$ cat src/rtl/piso_pkg.sv
// Shared definitions for the parallel-in / serial-out serializer.
// Holds the FSM state encoding and the default word width.
package piso_pkg;

  localparam int DEFAULT_WIDTH = 8;

  typedef enum logic [1:0] {
    IDLE   = 2'd0,
    SHIFT  = 2'd1,
    PARITY = 2'd2
  } state_t;

endpackage

$ cat src/rtl/piso_serializer.sv
// Parallel-in / serial-out serializer with a valid/ready load port and a
// bit-rate strobe (shift_en). The first bit appears one cycle after the word
// is accepted. A new word may be accepted in the final-bit cycle, so
// consecutive words stream out with no gap.
// Optional feature: define PISO_PARITY_EN to append one even-parity bit
// (XOR of the data bits) after every word.
module piso_serializer
  import piso_pkg::*;
#(
  parameter int WIDTH     = DEFAULT_WIDTH,
  parameter bit MSB_FIRST = 1'b1
) (
  input  logic             clk,
  input  logic             reset,
  input  logic             load_valid,
  input  logic [WIDTH-1:0] load_data,
  output logic             load_ready,
  input  logic             shift_en,
  output logic             data_out,
  output logic             data_out_valid,
  output logic             busy
);

  localparam int            CW   = $clog2(WIDTH);
  localparam logic [CW-1:0] LAST = CW'(WIDTH - 1);

  state_t           state;
  logic [WIDTH-1:0] sreg;
  logic [CW-1:0]    cnt;
  logic             last_bit;
  logic             accept;
  logic             first_bit;
  logic             next_bit;
`ifdef PISO_PARITY_EN
  logic             par;
`endif

  assign last_bit  = (state == SHIFT) && (cnt == LAST);
  assign accept    = load_valid && load_ready;
  assign first_bit = MSB_FIRST ? load_data[WIDTH-1] : load_data[0];
  // sreg still holds the bit currently on data_out at its head, so the
  // upcoming bit is the neighbour of the head.
  assign next_bit  = MSB_FIRST ? sreg[WIDTH-2] : sreg[1];
  assign busy      = (state != IDLE);

  // Ready in IDLE, or in the final-bit cycle when that bit retires this edge.
`ifdef PISO_PARITY_EN
  assign load_ready = (state == IDLE) || ((state == PARITY) && shift_en);
`else
  assign load_ready = (state == IDLE) || (last_bit && shift_en);
`endif

  // FSM, bit counter, shift register and registered serial outputs.
  always_ff @(posedge clk or posedge reset) begin
    if (reset) begin
      state          <= IDLE;
      cnt            <= '0;
      sreg           <= '0;
      data_out       <= 1'b0;
      data_out_valid <= 1'b0;
`ifdef PISO_PARITY_EN
      par            <= 1'b0;
`endif
    end else if (accept) begin
      // Accept wins in every state where it can happen (IDLE or final bit).
      state          <= SHIFT;
      cnt            <= '0;
      sreg           <= load_data;
      data_out       <= first_bit;
      data_out_valid <= 1'b1;
`ifdef PISO_PARITY_EN
      par            <= ^load_data;
`endif
    end else begin
      case (state)
        SHIFT: begin
          if (shift_en) begin
            if (cnt == LAST) begin
              cnt <= '0;
`ifdef PISO_PARITY_EN
              state    <= PARITY;
              data_out <= par;
`else
              state          <= IDLE;
              data_out       <= 1'b0;
              data_out_valid <= 1'b0;
`endif
            end else begin
              cnt      <= cnt + 1'b1;
              sreg     <= MSB_FIRST ? (sreg << 1) : (sreg >> 1);
              data_out <= next_bit;
            end
          end
        end
`ifdef PISO_PARITY_EN
        PARITY: begin
          if (shift_en) begin
            state          <= IDLE;
            data_out       <= 1'b0;
            data_out_valid <= 1'b0;
          end
        end
`endif
        default: ;
      endcase
    end
  end

endmodule

$ cat config.mk
export PLATFORM = asap7
export DESIGN_NAME = piso_serializer
export DESIGN_NICKNAME = d
export VERILOG_FILES = /design/src/rtl/piso_pkg.sv /design/src/rtl/piso_serializer.sv
export SDC_FILE = /design/constraint.sdc
export NUM_CORES = 1
export LEC_CHECK = 0
export BUFFER_PORTS_ARGS = -buffer_cell BUFx4_ASAP7_75t_R
export CAP_MARGIN = 20
export CORE_MARGIN = 1
export CORE_UTILIZATION = 54
export CORNER = TC
export DETAILED_ROUTE_END_ITERATION = 8
export PLACE_DENSITY = 0.78
export SYNTH_ARGS = -nofsm -noshare
export SYNTH_HDL_FRONTEND = slang
export SYNTH_SLANG_ARGS = --single-unit
$ cat constraint.sdc
# times in ps, capacitances in fF
create_clock -name clk -period 280 [get_ports clk]
set_input_delay 70 -clock clk [delete_from_list [all_inputs] [get_ports clk]]
set_output_delay 70 -clock clk [all_outputs]
set_load 2 [all_outputs]
==> impl_metrics.toml <==
[setup_path]
crit_type = "flop to output pin"
critPathCapture = "load_ready"
crit_required_ps = 210
worstPathArrival_ps = 197
cp_max_fo = 4
rr_worst_depth = 4
start_kind = "flop"
rrSetupSlack_ps = 31
setup.worst_path.start = "cnt[2]"
reg2reg_to = "sreg[0]"
end_kind = "output pin"
regToRegStartpoint = "cnt[0]"

[die]
die_w_um = 6.529
coreArea_um2 = 19.36
die_area_um2 = 42.63
die_y_um = 6.529
initial_core_util_pct = 57.23
rows = 16
pin_count = 16

[pwr]
netSwitchingFraction_pct = 34.17
pwr-share-comb_pct = 44.0
leakagePower_uw = 0.01008
p_per_area_nw_per_um2 = 17670
p_int_uw = 165.5
peakVddDrop_mv = 5.023
clockPowerShare_pct = 16.1
p_sw_uw = 85.91
p_seq_share_pct = 39.9

[route]
routedWlPerCell_um = 1.390
drc = 0
via_count = 849
routed_wl_um = 196
dr.pass1.iters = 2
routed_via_density = 6.021
antenna_left = 0
drtIter0Drc = 17

[status]
status = "finished, final reports clean"

[synthesis]
ys_seq_area_share_pct = 41.05
synthDistinctLibCells = 24
syn_area_per_cell_um2 = 0.1403
synthCells = 79
ys_warn_count = 1
ys_ff_latch = 12
synth_area_um2 = 11.08

[cells_and_area]
area_delta_synth_final_pct = 28.42
drive_gt1_share_pct = 34.86
antenna_cells = 0
nFillCells = 107
finalNetCount = 122

[timing]
final.period_utilization_pct = 95.45
fmax_mhz = 3742
finalSetupTns_ps = 0
worst_pin_slew_ps = 100.7
hold_slack_ps = 53.51
max_slew_margin_pct = 68.53
finalSetupViolations = 0
hold_viol = 0
rsz0062_at_grt = "no"
fin_skew_ps = 3.797
finalMaxSlewViolations = 0
period_minus_slack_ps = 267.3

[clock_network]
h-tree-depth = 1
cts_hold_buf = 0
cts_root_buf = "BUFx2"
cts_sinks = 12
cts_tree = "done"
path_clk_slew_ps = 25
clock_latency_ps = 42
numCtsBuffers = 3
clockBufferDepth = 2

[placement]
dp_hpwl_um = 142.2
portBuffers = 15
place_congestion = 0.5179

[global_routing]
grt_max_degree = 13
grt_pass1_wl_um = 332
first_global_vias = 787
track_usage_pct = 6.269
grt-ovfl-total = 0

[min_path]
holdCritPathClass = "input port to asynchronous set/reset pin"

[run]
drv_cap = 0
power by group through the flow:
| stage | combinational, uW | sequential [uW] | clock (uW) |
|---|---|---|---|
| floorplan | 83.0 | 103 | 0 |
| global placement | 94.9 | 106 | 0 |
| detailed placement | 95.9 | 106 | 0 |
| CTS | 107 | 101 | 40.5 |
| global route | 115 | 102 | 42.9 |
| finish | 111 | 100 | 40.4 |
Yosys cell counts:
| library cell | number | share of area [%] |
|---|---|---|
| XNOR2x2 | 1 | 1.4 |
| AND2x2 | 1 | 0.79 |
| AO221x2 | 6 | 8.7 |
| NOR2x1 | 8 | 6.3 |
| NAND2x1 | 4 | 3.2 |
| INVx1 | 13 | 5.1 |
| OAI21x1 | 1 | 1.1 |
| DFFASRHQNx1 | 12 | 41 |
| AND4x1 | 6 | 5.5 |
| BUFx6f | 4 | 5.3 |
| OA22x2 | 1 | 1.3 |
| AO21x2 | 1 | 0.92 |
| BUFx2 | 1 | 0.66 |
| NOR3x1 | 1 | 1.4 |
| TIEHIx1 | 1 | 0.39 |
| OR4x1 | 1 | 0.92 |
| OR3x1 | 2 | 1.6 |
| AND3x1 | 2 | 1.6 |
| AO32x1 | 1 | 1.1 |
| AND2x4 | 1 | 1.3 |
| INVx2 | 1 | 0.53 |
| AOI21x1 | 7 | 7.4 |
| AO21x1 | 2 | 1.6 |
| OA21x2 | 1 | 0.92 |
kinds of logic (layout without fill, tap and decap cells):
| logic type | count (synthesis) | after routing | share of synthesized area [%] |
|---|---|---|---|
| other | 1 | 12 | 0.3947 |
| buffers and inverters | 19 | 38 | 11.58 |
| DFF | 12 | 12 | 41.05 |
| and+or+nand+nor | 26 | 26 | 22.63 |
| xor gates and xnor gates | 1 | 1 | 1.447 |
| AOI/OAI and AO/OA | 20 | 20 | 22.89 |
worst max-delay path, stage by stage, from the launching register on:
cell         delay, ps
DFFASRHQNx1         76
NOR3x1              25
AO21x2              32
BUFx4f              21
metal layers:
metal / vias to the layer above / routed length, um / GRT usage (%)
M7: - / 0 / 0
M6: 0 / 0 / 0
M5: 0 / 7 / 2.869
M4: 13 / 18 / 2.300
M3: 66 / 97 / 12.23
M2: 452 / 73 / 13.33
M1: 318 / - / -
placed cells by master (no fill, tap or decap), drive strengths merged:
cell type	netlist	routed
AND2	2	2
AND3	2	2
AND4	6	6
AO21	3	3
AO221	6	6
AO32	1	1
AOI21	7	7
BUF	5	24
DFFASRHQN	12	12
INV	14	14
NAND2	4	4
NOR2	8	8
NOR3	1	1
OA21	1	1
OA22	1	1
OAI21	1	1
OR3	2	2
OR4	1	1
TIEHI	1	12
XNOR2	1	1
sequential cells by signal, indices dropped and copies added (netlist names):
register / flops
cnt: 3
data_out: 1
data_out_valid: 1
sreg: 7
what timing repair did:
| action | in CTS | in global routing |
|---|---|---|
| gates cloned | 0 | 0 |
| setup endpoints to repair | 1 | 1 |
| setup buffers | 2 | 2 |
| pin swaps | 1 | 2 |
| resized for setup | 1 | 1 |
area by class of cell:
type	count	area [um^2]	area share, %
tie	12	0.5249	3.689
sequential	12	4.549	31.97
inverter	14	0.6269	4.406
clock buffer	4	0.3937	2.766
multi-input combinational	47	5.220	36.68
tap	32	0.9331	6.557
timing repair buffer	20	1.983	13.93
worst min-delay path by stage:
stage | slack (ps) | depth (start not counted) | startpoint | end
after CTS | 55 | 2 | reset | cnt[2]
after detailed placement | 58 | 1 | sreg[1] | sreg[1]
after floorplan | 55 | 1 | sreg[6] | sreg[6]
after global routing | 53 | 2 | load_data[0] | sreg[0]
after global placement | 57 | 1 | sreg[1] | sreg[1]
final | 54 | 2 | reset | cnt[2]
through the flow:
| step | utilization, % | cell area [um^2] | cells | worst slack [ps] | total power (uW) |
|---|---|---|---|---|---|
| global placement | 69.50 | 13.46 | 133 | 29.07 | 200.8 |
| finish | 73.49 | 14.23 | 141 | 12.74 | 251.4 |
| CTS | 72.52 | 14.04 | 139 | 2.770 | 248.3 |
| detailed placement | 69.50 | 13.46 | 133 | 28.14 | 202.3 |
| floorplan | - | 11.56 | 90 | 45.90 | 185.8 |
| global route | 73.49 | 14.23 | 141 | 5.500 | 260.3 |
Power figures use the tool's default switching activity.
